`src/rtl/scan_counter.sv`:
```
// scan_counter: display-scan ring counter with a built-in prescaler.
// Steps a digit index over N_DIGITS positions (not necessarily a power of
// two) once every PRESCALE enabled clock cycles, in either direction, with
// synchronous load. Drives the index, a one-hot select and step/wrap pulses.
//
// Output handshake: tick is a one-cycle valid strobe with no ready; it is
// high in exactly the first cycle a stepped idx/sel is visible, wrap is only
// meaningful while tick is high, and the consumer must sample in that cycle.
module scan_counter #(
    parameter int N_DIGITS = 4,
    parameter int PRESCALE = 100000,
    localparam int IDX_W = (N_DIGITS > 1) ? $clog2(N_DIGITS) : 1,
    localparam int PRE_W = (PRESCALE > 1) ? $clog2(PRESCALE) : 1
) (
    input  logic                clk,
    input  logic                rst,
    input  logic                en,
    input  logic                dir,
    input  logic                load,
    input  logic [IDX_W-1:0]    load_val,
    output logic [IDX_W-1:0]    idx,
    output logic [N_DIGITS-1:0] sel,
    output logic                tick,
    output logic                wrap
);

    localparam logic [PRE_W-1:0]    PRE_LAST = PRE_W'(PRESCALE - 1);
    localparam logic [IDX_W-1:0]    IDX_LAST = IDX_W'(N_DIGITS - 1);
    localparam logic [IDX_W:0]      IDX_LIM  = (IDX_W + 1)'(N_DIGITS);
    localparam logic [N_DIGITS-1:0] SEL_ONE  = {{(N_DIGITS - 1){1'b0}}, 1'b1};

    logic [PRE_W-1:0]    pre_cnt;
    logic                step;
    logic [IDX_W-1:0]    idx_up;
    logic [IDX_W-1:0]    idx_dn;
    logic                wrap_nxt;
    logic [IDX_W-1:0]    load_idx;
    logic [N_DIGITS-1:0] sel_up;
    logic [N_DIGITS-1:0] sel_dn;
    logic [N_DIGITS-1:0] sel_load;

    assign step = en && (pre_cnt == PRE_LAST);

    // Next-index candidates; ring boundaries are explicit so non-power-of-two
    // counts never rely on natural binary wrap-around.
    always_comb begin
        idx_up   = (idx == IDX_LAST) ? '0 : idx + 1'b1;
        idx_dn   = (idx == '0) ? IDX_LAST : idx - 1'b1;
        wrap_nxt = dir ? (idx == '0) : (idx == IDX_LAST);
        load_idx = ({1'b0, load_val} < IDX_LIM) ? load_val : '0;
        sel_up   = {sel[N_DIGITS-2:0], sel[N_DIGITS-1]};
        sel_dn   = {sel[0], sel[N_DIGITS-1:1]};
        sel_load = SEL_ONE << load_idx;
    end

    // Prescaler, index, select and pulse registers: rst > load > step > hold.
    always_ff @(posedge clk) begin
        if (rst) begin
            pre_cnt <= '0;
            idx     <= '0;
            sel     <= SEL_ONE;
            tick    <= 1'b0;
            wrap    <= 1'b0;
        end else if (load) begin
            pre_cnt <= '0;
            idx     <= load_idx;
            sel     <= sel_load;
            tick    <= 1'b0;
            wrap    <= 1'b0;
        end else if (step) begin
            pre_cnt <= '0;
            idx     <= dir ? idx_dn : idx_up;
            sel     <= dir ? sel_dn : sel_up;
            tick    <= 1'b1;
            wrap    <= wrap_nxt;
        end else begin
            tick <= 1'b0;
            wrap <= 1'b0;
            if (en) begin
                pre_cnt <= pre_cnt + 1'b1;
            end
        end
    end

endmodule

```
`config.mk`:
```
export PLATFORM = ihp-sg13g2
export DESIGN_NAME = scan_counter
export DESIGN_NICKNAME = d
export VERILOG_FILES = /design/src/rtl/scan_counter.sv
export SDC_FILE = /design/constraint.sdc
export NUM_CORES = 1
export LEC_CHECK = 0
export BUFFER_PORTS_ARGS = -buffer_cell sg13g2_buf_2
export CAP_MARGIN = 15
export CORE_MARGIN = 24
export CORE_UTILIZATION = 62
export DETAILED_ROUTE_END_ITERATION = 8
export GPL_ROUTABILITY_DRIVEN = 0
export HOLD_SLACK_MARGIN = 0.1
export PLACE_DENSITY = 0.95
export SYNTH_ARGS = -nofsm -noshare
export SYNTH_HDL_FRONTEND = slang
export SYNTH_SLANG_ARGS = --single-unit
```
`constraint.sdc`:
```
create_clock -name clk -period 2.4 [get_ports clk]
set_input_delay 0.36 -clock clk [delete_from_list [all_inputs] [get_ports clk]]
set_output_delay 0.36 -clock clk [all_outputs]
set_load 0.02 [all_outputs]
```
[Word-level counts from Yosys, hierarchy flattened]
Cells that the tools add are included.
W data, S select, Z words.
Word-level totals
  bits of input ports: 7
  logic and storage cells: 28
  output and inout port bits: 8
  register bits: 25
Cells by class
  bitwise operators: 1
  reduce and logical (&&, ||, !) cells: 6
  shifts and indexed selects: 1
  muxes and demuxes: 10
  equal/unequal tests: 2
  $add $sub $neg: 3
Operator list (number)
  $add A17 B1 Y17 const B: 1
  $eq A17 B17 Y1 const B: 1
  $mux W4: 3
  $mux W2: 5
  $reduce_or A3 Y1: 2
  $shl A1 B2 Y4 const A: 1
  $add A2 B1 Y2 const B: 1
  $eq A2 B2 Y1 const B: 1
  $logic_not A2 Y1: 1
  $mux W1: 2
  $reduce_bool A2 Y1: 1
  $reduce_or A2 Y1: 1
  $sub A2 B1 Y2 const B: 1
  $logic_and A1 B1 Y1: 1
  $not A1 Y1: 1

[Longest topological paths before layout]
Gate-level depths: netlist of run 1.
  depth after elaboration: 5
  gate-level depth with buffers: 7
  depth with buffers taken out: 5

[Least setup slack after synthesis of run 1]
OpenSTA, ideal clock, no wires.
  path kind: input to register
  start point: in en
  end point: reg pre_cnt[14]
  cell stages on the path: 7
  arrival time: 1111 ps
  required time: 2281 ps
  setup slack: 1170 ps
  path buffers: 2
  path through: and4_1 nand3_1 or3_1 buf_4 nand2_2 buf_8 nor2_1
On the way
  longest elaborated chain between the ends: 2
RTL lines
  start: declaration: line 17  | input logic en,
  $logic_and A1 B1 Y1: line 42  | assign step = en && (pre_cnt == PRE_LAST);
  $reduce_or A3 Y1 (no line)
  end signal: assignment: line 80  | pre_cnt <= pre_cnt + 1'b1;
  end: declaration: line 32  | logic [PRE_W-1:0] pre_cnt;
Several ways; a longest one is shown, not always the timed one.
A chain may end at the register's enable or synchronous reset.

[Worst setup path in the final report of run 1]
  start point: reg pre_cnt[0]
  end point: reg pre_cnt[16]
On the way
  longest elaborated chain between the ends: 3
RTL lines
  parallel branches: the longest is 3 deep, another holds $add A17 B1 Y17
Several ways; the timed one is not identified.

==> results_tabular.tex, run 1 <==
\begin{tabular}{lr}
\hline
Metric & Value \\
\hline
\multicolumn{2}{l}{\textbf{Run status}} \\
Outcome & complete, no violations \\
\multicolumn{2}{l}{\textbf{Floorplanning}} \\
Die boundary width & around 110 um \\
TAP cells & 0 \\
Total I/O pin count & 15 \\
Std-Cell Core Area & 3510 sq um \\
Effective utilization at floorplan & 68.5\% \\
Die area & around 12,000 sq um \\
Placement Rows & 15 \\
Die Ht & approximately 110 um \\
\multicolumn{2}{l}{\textbf{Layout}} \\
Antenna cell count & 0 \\
Number of nets at the end of the flow & between 150 and 200 \\
Area delta synth->final & 14.4\% \\
Layout cell share with drive strength beyond 1 & about an eighth \\
\multicolumn{2}{l}{\textbf{Timing}} \\
Min Hold Slack & roughly 0.32 ns \\
Final setup violation count & 0 \\
Setup repair after global routing missed its margin & false \\
Worst-case headroom to the max-slew limit & about nine tenths \\
Max-fanout violation count & 0 \\
Top achievable clock speed & around 0.74 GHz \\
Final Hold Viols & 0 \\
Largest clock skew in the final design & just under 0.01 ns \\
Post-Route Setup TNS & 0 ns \\
Min Tclk post-route & about 1.4 ns \\
Final clock period utilization by the worst path & a little under three fifths \\
Number of pins with negative max-slew slack in the final report & 0 \\
Transition at the pin with the smallest max-transition slack & 0.235 ns \\
\multicolumn{2}{l}{\textbf{Pwr}} \\
Leakage & 60.2 nW \\
Power density over the cells & about 270 nW/um\^{}2 \\
Worst vdd rail ir drop & 1.91 mV \\
\multicolumn{2}{l}{\textbf{Worst setup path}} \\
Maximum single-stage delay on the critical path & between 0.2 and 0.3 ns \\
Number of cell instances on the worst register-to-register path & 6 \\
Type of element launching the critical path & register \\
Ordered list of cells on the worst path & and4\_1 -> nand3\_1 -> or3\_1 -> nand2\_2 -> buf\_1 -> nor2\_1 \\
End of the worst register-to-register path & pre\_cnt[16] \\
Critical path's slowest cell & dfrbpq\_1 \\
Setup slack, reg-to-reg & roughly 1.0 ns \\
Critical path data required time & 2.50 ns \\
Maximum fanout along the worst path & 7 \\
Worst setup path startpoint & pre\_cnt[0] \\
Kind of capture point of the worst setup path & register \\
Crit path DAT & $\sim$1.5 ns \\
Class of the most critical setup path & register to register \\
R2R Path Start & pre\_cnt[0] \\
\multicolumn{2}{l}{\textbf{Clocking}} \\
Library cell used as clock root buffer & buf\_2 \\
H-tree depth & 2 \\
Source-to-sink clock delay at the later pin of the worst-skew pair & 0.21 ns \\
Number of buffers inserted by hold repair at cts & 0 \\
Sinks on the clock net & 25 \\
Largest buffer count on any clock path & 2 \\
Resize count post-CTS & 0 \\
Clock transition at the registers of the reported paths & 0.07 ns \\
Number of setup buffers added after CTS & 0 \\
Clock tree from TritonCTS & done \\
Clock buffers created by TritonCTS & 5 \\
\multicolumn{2}{l}{\textbf{GRT}} \\
Number of antenna violations at the first check in global routing & 0 \\
Total global-route track usage & 4.68\% \\
Via count of the first global-routing pass & about 1,000 \\
Largest net degree at the start of global routing & 9 \\
Aggregate global routing overflow & 0 \\
Global-route wire length before repair & about 6200 um \\
\multicolumn{2}{l}{\textbf{Logic synthesis}} \\
Post-synth design cell area & about 2400 sq um \\
Flop and latch count out of synthesis & 25 \\
Distinct cell type count of the synthesized netlist & 26 \\
Mean instance size in the synthesized netlist & about 17 sq um \\
Gate Count Post-Synth & 140 \\
YS warnings & 1 \\
Register area share after synthesis & between 50\% and 60\% \\
\multicolumn{2}{l}{\textbf{Hold path}} \\
Worst Hold Depth & 2 \\
End point of the worst hold path & sel[1] \\
Path type of the worst min-delay path & input port to register \\
Hold wc startpoint & rst \\
\multicolumn{2}{l}{\textbf{Detailed routing}} \\
DRT antenna net count & 0 \\
DRC Markers & 0 \\
First-pass detailed-route iteration total & 4 \\
DR vias & 1,019 \\
First-iteration detailed-routing DRC count & 76 \\
Detail-routed net length per standard cell & 20.5 um \\
Final wirelength & approximately 3800 um \\
Ratio of routed vias to standard cells & around 5.4 \\
\multicolumn{2}{l}{\textbf{Placement}} \\
Port Buffer Count & 14 \\
Detailed placer's ending HPWL & between 3000 and 4000 um \\
\multicolumn{2}{l}{\textbf{Job}} \\
Max-cap viol count & 0 \\
\hline
\end{tabular}
state kept, by name (all words and copies together), names as in the netlist:
| register | count |
|---|---|
| tick | 1 |
| idx | 2 |
| wrap | 1 |
| pre_cnt | 17 |
| sel | 4 |
synth_stat cells:
cell type  count  area (sq um)
a21oi_1        8          72.6
a22oi_1        1          10.8
and2_1         2          18.1
and3_1         2          25.4
and4_1         2          29.0
buf_1          2          14.5
buf_4          1          14.5
buf_8          1          23.6
dfrbpq_1      25          1220
inv_1          6          32.7
mux2_1         2          36.3
nand2_1        5          36.3
nand2_2        1          10.9
nand2b_1       1          9.07
nand3_1       11          99.8
nand4_1        7          76.2
nor2_1        20           145
nor2_2         3          32.7
nor2b_1        6          54.4
nor3_2         2          32.7
nor4_1         2          21.8
o21ai_1        8          72.6
or3_1          1          12.7
tiehi          1          7.26
xnor2_1        9           131
xor2_1        11           160
placed cells by master (no fill, tap or decap), drive strengths merged:
cell type	count
nor3	2
or3	1
nand2b	1
and2	2
nand3	11
tiehi	25
nand2	6
nor2	23
dfrbpq	25
xnor2	9
inv	9
nor2b	6
a21oi	8
xor2	11
o21ai	8
mux2	2
nor4	2
buf	24
and3	2
nand4	7
a22oi	1
and4	2
per-stage QoR:
stage | cell area [sq um] | utilization, % | std cells | setup WS, ns | total power (W)
finish | 2750 | 78.3 | 187 | 1.04 | 0.000743
global route | 2750 | 78.3 | 187 | 0.911 | 0.000770
CTS | 2750 | 78.3 | 187 | 1.04 | 0.000746
detailed placement | 2690 | 76.6 | 179 | 0.875 | 0.000622
global placement | 2690 | 76.6 | 179 | 0.962 | 0.000621
floorplan | 2580 | - | 164 | 1.17 | 0.000608
layer usage:
metal / track usage [%] / part of all wire, % / routed length, um
Metal2: 12.8 / 58 / 2220
Metal3: 6.36 / 38 / 1460
Metal4: 0.462 / 3.7 / 142
Metal5: 0 / 0 / 0
report_power, final:
part / internal (W) / switching (W)
Sequential: 0.000564 / 0.00000453
Combinational: 0.0000161 / 0.0000262
Clock: 0.0000456 / 0.0000869
Total: 0.000626 / 0.000118
layout make-up:
type,instances,area [sq um]
Inverter,6,32.7
Clock inverter,3,16.3
Fill cell,145,760
Timing Repair Buffer,19,163
Tie cell,25,181
Clock buffer,5,45.4
Multi-Input combinational cell,104,1090
Sequential cell,25,1220
kinds of logic after synthesis:
kind of cell,count (synthesis),share of synthesized area (%)
AND/OR/NAND/NOR,65,25.1
flip-flops,25,50.9
XOR/XNOR,20,12.1
AO/OA/AOI/OAI,17,6.49
buffers and inverters,10,3.55
multiplexers,2,1.51
other,1,0.302
worst max-delay path by stage:
stage,endpoint,slack (ns),cells after the start
3_3_place_gp,pre_cnt[3],0.96,7
4_1_cts,pre_cnt[10],1.04,6
3_5_place_dp,pre_cnt[3],0.88,7
5_1_grt,pre_cnt[10],0.91,6
2_1_floorplan,pre_cnt[14],1.17,7
6_report,pre_cnt[16],1.04,6
worst max-delay path, delay by kind of cell (launching register included):
| family | cells | cell delay, ns |
|---|---|---|
| flip-flops | 1 | 0.25 |
| buffers and inverters | 1 | 0.17 |
| AND/OR/NAND/NOR | 5 | 0.84 |
(Power assumes the default switching activity.)
==> run 2: changes to the inputs <==
--- a/config.mk
+++ b/config.mk
@@ -5,14 +5,15 @@
 export SDC_FILE = /design/constraint.sdc
 export NUM_CORES = 1
 export LEC_CHECK = 0
+export ABC_AREA = 1
 export BUFFER_PORTS_ARGS = -buffer_cell sg13g2_buf_2
 export CAP_MARGIN = 15
 export CORE_MARGIN = 24
-export CORE_UTILIZATION = 62
+export CORE_UTILIZATION = 51
 export DETAILED_ROUTE_END_ITERATION = 8
 export GPL_ROUTABILITY_DRIVEN = 0
 export HOLD_SLACK_MARGIN = 0.1
-export PLACE_DENSITY = 0.95
+export PLACE_DENSITY = 0.87
 export SYNTH_ARGS = -nofsm -noshare
 export SYNTH_HDL_FRONTEND = slang
 export SYNTH_SLANG_ARGS = --single-unit
==> constraint.sdc (replaced) <==
create_clock -name clk -period 1.2 [get_ports clk]
set_input_delay 0.18 -clock clk [delete_from_list [all_inputs] [get_ports clk]]
set_output_delay 0.18 -clock clk [all_outputs]
set_load 0.02 [all_outputs]
==> results_tabular.tex, run 2 <==
\begin{tabular}{lr}
\hline
Metric & Value \\
\hline
\multicolumn{2}{l}{\textbf{Run status}} \\
Outcome & complete, but fails checks (was complete, no violations) \\
Violations in the final reports & negative setup slack \\
\multicolumn{2}{l}{\textbf{Layout}} \\
Number of nets at the end of the flow & 217 (was 193) \\
Layout Cell Area excl Fill & 2830 sq um (was 2750 sq um) \\
Post-route non-filler standard cell count & 211 (was 187) \\
Area delta synth->final & 25.0\% (was 14.4\%) \\
Layout cell share with drive strength beyond 1 & 20.9\% (was 13.4\%) \\
Flip-flop count of the largest register, all copies and words added & 17 (unchanged) \\
Register containing the most flip-flops in the final layout & pre\_cnt (unchanged) \\
Highest-count cells in the layout ignoring fill and taps & buf\_2 (25), tiehi (25), inv\_1 (23) (was dfrbpq\_1 (25), tiehi (25), nor2\_1 (20)) \\
Antenna cell count & 0 (unchanged) \\
Largest registers & pre\_cnt (17), sel (4), idx (2) (unchanged) \\
\multicolumn{2}{l}{\textbf{Worst setup path}} \\
Kind of capture point of the worst setup path & register (unchanged) \\
Type of element launching the critical path & register (unchanged) \\
Crit path DAT & 1.32 ns (was 1.45 ns) \\
Maximum fanout along the worst path & 4 (was 7) \\
Critical path data required time & 1.30 ns (was 2.50 ns) \\
Setup slack, reg-to-reg & -0.01 ns (was 1.04 ns) \\
Class of the most critical setup path & register to register (unchanged) \\
\multicolumn{2}{l}{\textbf{Clocking}} \\
Clock tree from TritonCTS & done (unchanged) \\
Sinks on the clock net & 25 (unchanged) \\
Clock buffers created by TritonCTS & 5 (unchanged) \\
Largest buffer count on any clock path & 2 (unchanged) \\
Clock transition at the registers of the reported paths & 0.08 ns (was 0.07 ns) \\
H-tree depth & 2 (unchanged) \\
Source-to-sink clock delay at the later pin of the worst-skew pair & 0.21 ns (about the same) \\
Library cell used as clock root buffer & buf\_2 (unchanged) \\
\multicolumn{2}{l}{\textbf{Detailed routing}} \\
First-iteration detailed-routing DRC count & 112 (was 76) \\
Final wirelength & 3930 um (was 3830 um) \\
First-pass detailed-route iteration total & 4 (unchanged) \\
DR vias & 1,119 (was 1,019) \\
DRC Markers & 0 (unchanged) \\
DRT antenna net count & 0 (unchanged) \\
Metal3 layer wire length in the routed design & 1460 um (about the same) \\
Ratio of routed vias to standard cells & 5.30 (was 5.45) \\
Detailed-routed wire length on Metal4 & 218 um (was 142 um) \\
Length of routed wiring on Metal2 & 2260 um (was 2220 um) \\
Detail-routed net length per standard cell & 18.6 um (was 20.5 um) \\
\multicolumn{2}{l}{\textbf{Timing}} \\
Worst-case headroom to the max-slew limit & 91.8\% (was 90.6\%) \\
Setup repair after global routing missed its margin & true (was false) \\
Min Tclk post-route & 1.21 ns (was 1.36 ns) \\
Number of pins with negative max-slew slack in the final report & 0 (unchanged) \\
Final clock period utilization by the worst path & 101\% (was 56.5\%) \\
Final Hold Viols & 0 (unchanged) \\
Largest clock skew in the final design & 0.0122 ns (was 0.00991 ns) \\
Top achievable clock speed & 0.823 GHz (was 0.737 GHz) \\
Transition at the pin with the smallest max-transition slack & 0.204 ns (was 0.235 ns) \\
Max-fanout violation count & 0 (unchanged) \\
Worst path setup slack after routing & -0.0149 ns (was 1.04 ns) \\
Final setup violation count & 3 (was 0) \\
\multicolumn{2}{l}{\textbf{Logic synthesis}} \\
Most frequently used flop master after synthesis & dfrbpq\_1 (unchanged) \\
Xor and xnor area share after synthesis & 1.93\% (was 12.1\%) \\
Mean instance size in the synthesized netlist & 15.4 sq um (was 17.2 sq um) \\
Main combinational cell family by area after synthesis & simple AND/OR/NAND/NOR gates (unchanged) \\
Simple-Gate Fraction of Synth Area & 27.9\% (was 25.1\%) \\
Post-synth design cell area & 2260 sq um (was 2400 sq um) \\
Biggest area consumer among synthesized cells & dfrbpq\_1 (unchanged) \\
Distinct cell type count of the synthesized netlist & 23 (was 26) \\
Gate Count Post-Synth & 147 (was 140) \\
Flop and latch count out of synthesis & 25 (unchanged) \\
Area share of the largest cell type after synthesis & 54.2\% (was 50.9\%) \\
Synthesized-area fraction occupied by ao, oa, aoi and oai cells & 10.2\% (was 6.49\%) \\
Cell types with the largest area share after synthesis & dfrbpq\_1 (54\%), nor3\_1 (7.2\%), nor2\_1 (6.1\%) (was dfrbpq\_1 (51\%), xor2\_1 (6.6\%), nor2\_1 (6.0\%)) \\
Register area share after synthesis & 54.2\% (was 50.9\%) \\
Synth cell count leaders & dfrbpq\_1 (25), inv\_1 (21), nor2\_1 (19) (was dfrbpq\_1 (25), nor2\_1 (20), nand3\_1 (11), xor2\_1 (11), xnor2\_1 (9)) \\
Most instantiated library cell after synthesis & dfrbpq\_1 (unchanged) \\
Portion of netlist area occupied by mux cells & 0\% (was 1.51\%) \\
YS warnings & 1 (unchanged) \\
\multicolumn{2}{l}{\textbf{Placement}} \\
Post-placement cell count & 198 (was 179) \\
Pre-CTS setup slack & -0.00988 ns (was 0.875 ns) \\
Post-Place Cell Area & 2660 sq um (was 2690 sq um) \\
Port Buffer Count & 14 (unchanged) \\
Detailed placer's ending HPWL & 2900 um (was 3140 um) \\
\multicolumn{2}{l}{\textbf{Floorplanning}} \\
Total I/O pin count & 15 (unchanged) \\
TAP cells & 0 (unchanged) \\
Die Ht & 115 um (was 110 um) \\
Std-Cell Core Area & 4010 sq um (was 3510 sq um) \\
Die boundary width & 115 um (was 110 um) \\
Effective utilization at floorplan & 56.4\% (was 68.5\%) \\
Placement Rows & 16 (was 15) \\
Die area & 13,100 sq um (was 12,200 sq um) \\
\multicolumn{2}{l}{\textbf{GRT}} \\
Global-route wire length before repair & 5930 um (was 6240 um) \\
Number of antenna violations at the first check in global routing & 0 (unchanged) \\
Aggregate global routing overflow & 0 (unchanged) \\
Via count of the first global-routing pass & 1,071 (was 1,037) \\
Total global-route track usage & 4.14\% (was 4.68\%) \\
Largest net degree at the start of global routing & 9 (unchanged) \\
\multicolumn{2}{l}{\textbf{Pwr}} \\
Proportion of power drawn by combinational gates & 6.9\% (was 5.7\%) \\
Sequential fraction of design power & 75.4\% (was 76.5\%) \\
Power density over the cells & 535 nW/um\^{}2 (was 270 nW/um\^{}2) \\
Design internal power & 0.00126 W (was 0.000626 W) \\
Leakage & 89.2 nW (was 60.2 nW) \\
Switching share of total power & 16.4\% (was 15.8\%) \\
Net Sw Power & 0.000248 W (was 0.000118 W) \\
Worst vdd rail ir drop & 4.23 mV (was 1.91 mV) \\
Clock network fraction of design power & 17.7\% (was 17.8\%) \\
\multicolumn{2}{l}{\textbf{Hold path}} \\
Path type of the worst min-delay path & input port to register (unchanged) \\
\multicolumn{2}{l}{\textbf{Job}} \\
Max-cap viol count & 0 (unchanged) \\
\hline
\end{tabular}
-- run 2: what timing repair did --
action | 4_1_cts | 5_1_grt
endpoints found under the setup margin | 3 | 20
setup buffers | 0 | 4
endpoints found under the hold margin | 1 | 0
resized for setup | 1 | 14
pin swaps | 1 | 1
hold buffers | 1 | 0
-- run 2: final timing paths --
path,startpoint,to,cells past startpoint
max,pre_cnt[4],pre_cnt[16],9
min,en,pre_cnt[0],3
max reg2reg,pre_cnt[4],pre_cnt[16],9
min reg2reg,pre_cnt[4],pre_cnt[4],2
-- run 2: logic make-up (layout without fill, tap and decap cells) --
logic type,count (synthesis),after routing
XOR/XNOR,3,3
buffers and inverters,22,62
AND/OR/NAND/NOR,72,72
flip-flops,25,25
AO/OA/AOI/OAI,24,24
other,1,25
-- run 2: critical path: stages, from the launching register on --
cell	delay (ns)
dfrbpq_1	0.20
nand2_1	0.07
nor2b_2	0.08
nand3_1	0.11
nor3_2	0.10
nand4_1	0.15
nor3_2	0.19
nand2_2	0.09
nand2_2	0.04
nor2b_2	0.09
-- run 2: per-layer routing --
| layer | track usage [%] | up-vias | share of wire [%] |
|---|---|---|---|
| Metal2 | 11.6 | 474 | 57 |
| Metal3 | 5.68 | 39 | 37 |
| Metal1 | - | 606 | - |
| Metal4 | 0 | 0 | 5.5 |
| Metal5 | 0 | - | 0 |
-- run 2: cell type report --
cell class,instances,area (sq um)
fillers,185,1180
tie cells,25,181
clock inverters,3,16.3
flip-flops and latches,25,1230
repair buffers,33,318
clock buffers,5,45.4
multi-input cells,99,916
inverters,21,116
-- run 2: metrics by stage --
step | TNS, ns | utilization [%] | total power (W) | hold WS [ns]
after floorplan | -0.0304 | - | 0.00122 | 0.233
after global placement | 0 | 66.5 | 0.00125 | 0.277
after detailed placement | -0.0160 | 66.5 | 0.00126 | 0.286
after CTS | 0 | 68.5 | 0.00151 | 0.160
after global routing | -1.17 | 70.5 | 0.00156 | 0.146
final | -0.0326 | 70.5 | 0.00151 | 0.169
-- run 2: power groups by stage --
stage	sequential [W]	clock, W	combinational, W
6_report	0.00114	0.000267	0.000104
3_3_place_gp	0.00116	0	0.0000920
5_1_grt	0.00114	0.000310	0.000116
4_1_cts	0.00114	0.000280	0.0000970
2_1_floorplan	0.00117	0	0.0000480
3_5_place_dp	0.00116	0	0.0000945
==> run 3: changes to the inputs <==
--- a/config.mk
+++ b/config.mk
@@ -8,12 +8,12 @@
 export ABC_AREA = 1
 export BUFFER_PORTS_ARGS = -buffer_cell sg13g2_buf_2
 export CAP_MARGIN = 15
-export CORE_MARGIN = 24
-export CORE_UTILIZATION = 51
+export CORE_AREA = 24 24 87 90
 export DETAILED_ROUTE_END_ITERATION = 8
+export DIE_AREA = 0 0 111 114
 export GPL_ROUTABILITY_DRIVEN = 0
 export HOLD_SLACK_MARGIN = 0.1
-export PLACE_DENSITY = 0.87
+export PLACE_DENSITY = 0.92
 export SYNTH_ARGS = -nofsm -noshare
 export SYNTH_HDL_FRONTEND = slang
 export SYNTH_SLANG_ARGS = --single-unit
==> constraint.sdc (replaced) <==
create_clock -name clk -period 1.43 [get_ports clk]
set_input_delay 0.2145 -clock clk [delete_from_list [all_inputs] [get_ports clk]]
set_output_delay 0.2145 -clock clk [all_outputs]
set_load 0.02 [all_outputs]
==> results_tabular.tex, run 3 (synthesis gave the netlist of run 2 again) <==
\begin{tabular}{lr}
\hline
Metric & Value \\
\hline
\multicolumn{2}{l}{\textbf{Layout}} \\
Antenna cell count & 0 (unchanged) \\
Register containing the most flip-flops in the final layout & pre\_cnt (unchanged) \\
Post-Route Utilization & 70.3\% (was 70.5\%) \\
Layout cell share with drive strength beyond 1 & 15.0\% (was 20.9\%) \\
Flip-flop count of the largest register, all copies and words added & 17 (unchanged) \\
Largest registers & pre\_cnt (17), sel (4), idx (2) (unchanged) \\
Number of nets at the end of the flow & 206 (was 217) \\
Post-route non-filler standard cell count & 200 (was 211) \\
Highest-count cells in the layout ignoring fill and taps & dfrbpq\_1 (25), tiehi (25), inv\_1 (24) (was buf\_2 (25), tiehi (25), inv\_1 (23)) \\
Area delta synth->final & 18.3\% (was 25.0\%) \\
\multicolumn{2}{l}{\textbf{Worst setup path}} \\
Kind of capture point of the worst setup path & register (unchanged) \\
Cell repeated most along the worst path & nor2\_2 \\
Maximum single-stage delay on the critical path & 0.21 ns (was 0.20 ns) \\
Crit path DAT & 1.33 ns (was 1.32 ns) \\
Setup slack, reg-to-reg & 0.16 ns (was -0.01 ns) \\
Critical path's slowest cell & dfrbpq\_1 (unchanged) \\
Critical path data required time & 1.50 ns (was 1.30 ns) \\
Class of the most critical setup path & register to register (unchanged) \\
Maximum fanout along the worst path & 4 (unchanged) \\
Ordered list of cells on the worst path & nand2\_2 -> nor2\_2 -> nand3\_1 -> nor3\_2 -> nand4\_1 -> buf\_2 -> nor2\_2 -> and2\_1 -> nor2\_1 -> nor3\_1 (was nand2\_1 -> nor2b\_2 -> nand3\_1 -> nor3\_2 -> nand4\_1 -> nor3\_2 -> nand2\_2 -> nand2\_2 -> nor2b\_2) \\
Worst path top cell family by delay & simple AND/OR/NAND/NOR gates (unchanged) \\
Buffers \& Inverters on Critical Path & 1 (was 0) \\
Type of element launching the critical path & register (unchanged) \\
\multicolumn{2}{l}{\textbf{Floorplanning}} \\
TAP cells & 0 (unchanged) \\
Die boundary width & 111 um (was 115 um) \\
Total I/O pin count & 15 (unchanged) \\
Die area & 12,700 sq um (was 13,100 sq um) \\
Placement Rows & 16 (unchanged) \\
Effective utilization at floorplan & 59.4\% (was 56.4\%) \\
Die Ht & 114 um (was 115 um) \\
Std-Cell Core Area & 3800 sq um (was 4010 sq um) \\
\multicolumn{2}{l}{\textbf{Detailed routing}} \\
Ratio of routed vias to standard cells & 5.39 (was 5.30) \\
DRT antenna net count & 0 (unchanged) \\
DR vias & 1,078 (was 1,119) \\
Detail-routed net length per standard cell & 18.5 um (was 18.6 um) \\
First-iteration detailed-routing DRC count & 71 (was 112) \\
Final wirelength & 3710 um (was 3930 um) \\
First-pass detailed-route iteration total & 4 (unchanged) \\
DRC Markers & 0 (unchanged) \\
\multicolumn{2}{l}{\textbf{Timing}} \\
Number of pins with negative max-slew slack in the final report & 0 (unchanged) \\
Post-Route Setup TNS & 0 ns (was -0.0326 ns) \\
Min Tclk post-route & 1.27 ns (was 1.21 ns) \\
Worst-case headroom to the max-slew limit & 90.4\% (was 91.8\%) \\
Transition at the pin with the smallest max-transition slack & 0.242 ns (was 0.204 ns) \\
Final Hold Viols & 0 (unchanged) \\
Top achievable clock speed & 0.789 GHz (was 0.823 GHz) \\
Max-fanout violation count & 0 (unchanged) \\
Final clock period utilization by the worst path & 88.6\% (was 101\%) \\
Largest clock skew in the final design & 0.0128 ns (was 0.0122 ns) \\
Setup repair after global routing missed its margin & false (was true) \\
Worst path setup slack after routing & 0.163 ns (was -0.0149 ns) \\
Final setup violation count & 0 (was 3) \\
\multicolumn{2}{l}{\textbf{Job}} \\
Max-cap viol count & 0 (unchanged) \\
\multicolumn{2}{l}{\textbf{Clocking}} \\
Library cell used as clock root buffer & buf\_2 (unchanged) \\
Source-to-sink clock delay at the later pin of the worst-skew pair & 0.21 ns (about the same) \\
Clock transition at the registers of the reported paths & 0.07 ns (was 0.08 ns) \\
Clock buffers created by TritonCTS & 5 (unchanged) \\
Sinks on the clock net & 25 (unchanged) \\
Largest buffer count on any clock path & 2 (unchanged) \\
Resize count post-CTS & 0 (was 1) \\
H-tree depth & 2 (unchanged) \\
Clock tree from TritonCTS & done (unchanged) \\
\multicolumn{2}{l}{\textbf{GRT}} \\
Global-route wire length before repair & 5990 um (was 5930 um) \\
Total global-route track usage & 4.36\% (was 4.14\%) \\
Largest net degree at the start of global routing & 9 (unchanged) \\
Aggregate global routing overflow & 0 (unchanged) \\
Via count of the first global-routing pass & 1,024 (was 1,071) \\
Number of antenna violations at the first check in global routing & 0 (unchanged) \\
\multicolumn{2}{l}{\textbf{Pwr}} \\
Power density over the cells & 469 nW/um\^{}2 (was 535 nW/um\^{}2) \\
Leakage & 83.8 nW (was 89.2 nW) \\
Total Power & 0.00126 W (was 0.00151 W) \\
Worst vdd rail ir drop & 4.07 mV (was 4.23 mV) \\
\multicolumn{2}{l}{\textbf{Placement}} \\
Port Buffer Count & 14 (unchanged) \\
Detailed placer's ending HPWL & 3040 um (was 2900 um) \\
Post-placement cell count & 190 (was 198) \\
Pre-CTS setup slack & 0.0529 ns (was -0.00988 ns) \\
\multicolumn{2}{l}{\textbf{Hold path}} \\
Path type of the worst min-delay path & input port to register (unchanged) \\
\multicolumn{2}{l}{\textbf{Run status}} \\
Outcome & complete, no violations (was complete, but fails checks) \\
\hline
\end{tabular}
## run 3: changes by cell type in the layout (fill, tap and decap cells not counted), sizes merged
| cell | delta |
|---|---|
| dlygate4sd3 | -1 |
| buf | -10 |
## run 3: power by group
| part | total [W] | switching (W) | internal [W] |
|---|---|---|---|
| logic | 0.0000791 | 0.0000532 | 0.0000258 |
| registers | 0.000957 | 0.00000707 | 0.000950 |
| clock network | 0.000220 | 0.000143 | 0.0000765 |
| total | 0.00126 | 0.000203 | 0.00105 |
## run 3: area by class of cell
| type | instances | area, sq um |
|---|---|---|
| Clock inverter | 3 | 16.3 |
| Clock buffer | 5 | 45.4 |
| Fill cell | 178 | 1130 |
| Timing Repair Buffer | 22 | 187 |
| Inverter | 21 | 114 |
| Multi-Input combinational cell | 99 | 905 |
| Tie cell | 25 | 181 |
| Sequential cell | 25 | 1220 |
## run 3: metrics by stage
| stage | cell area (sq um) | hold slack [ns] |
|---|---|---|
| 5_1_grt | 2670 | 0.131 |
| 4_1_cts | 2660 | 0.149 |
| 3_5_place_dp | 2600 | 0.287 |
| 6_report | 2670 | 0.158 |
| 3_3_place_gp | 2600 | 0.277 |
| 2_1_floorplan | 2430 | 0.265 |
## run 3: worst paths after layout
kind / startpoint / to / cells after the start
min: rst / idx[1] / 2
max: pre_cnt[0] / pre_cnt[14] / 10
max reg2reg: pre_cnt[0] / pre_cnt[14] / 10
min reg2reg: pre_cnt[4] / pre_cnt[4] / 2
## run 3: per-layer routing
| metal | part of all wire (%) | track usage [%] | wire length (um) |
|---|---|---|---|
| Metal2 | 58 | 12.0 | 2160 |
| Metal3 | 38 | 6.22 | 1420 |
| Metal4 | 3.5 | 0 | 128 |
| Metal5 | 0 | 0 | 0 |
## run 3: what timing repair did
action                     in CTS  in global routing
setup endpoints to repair       0                  2
hold buffers                    0                  0
setup buffers                   0                  2
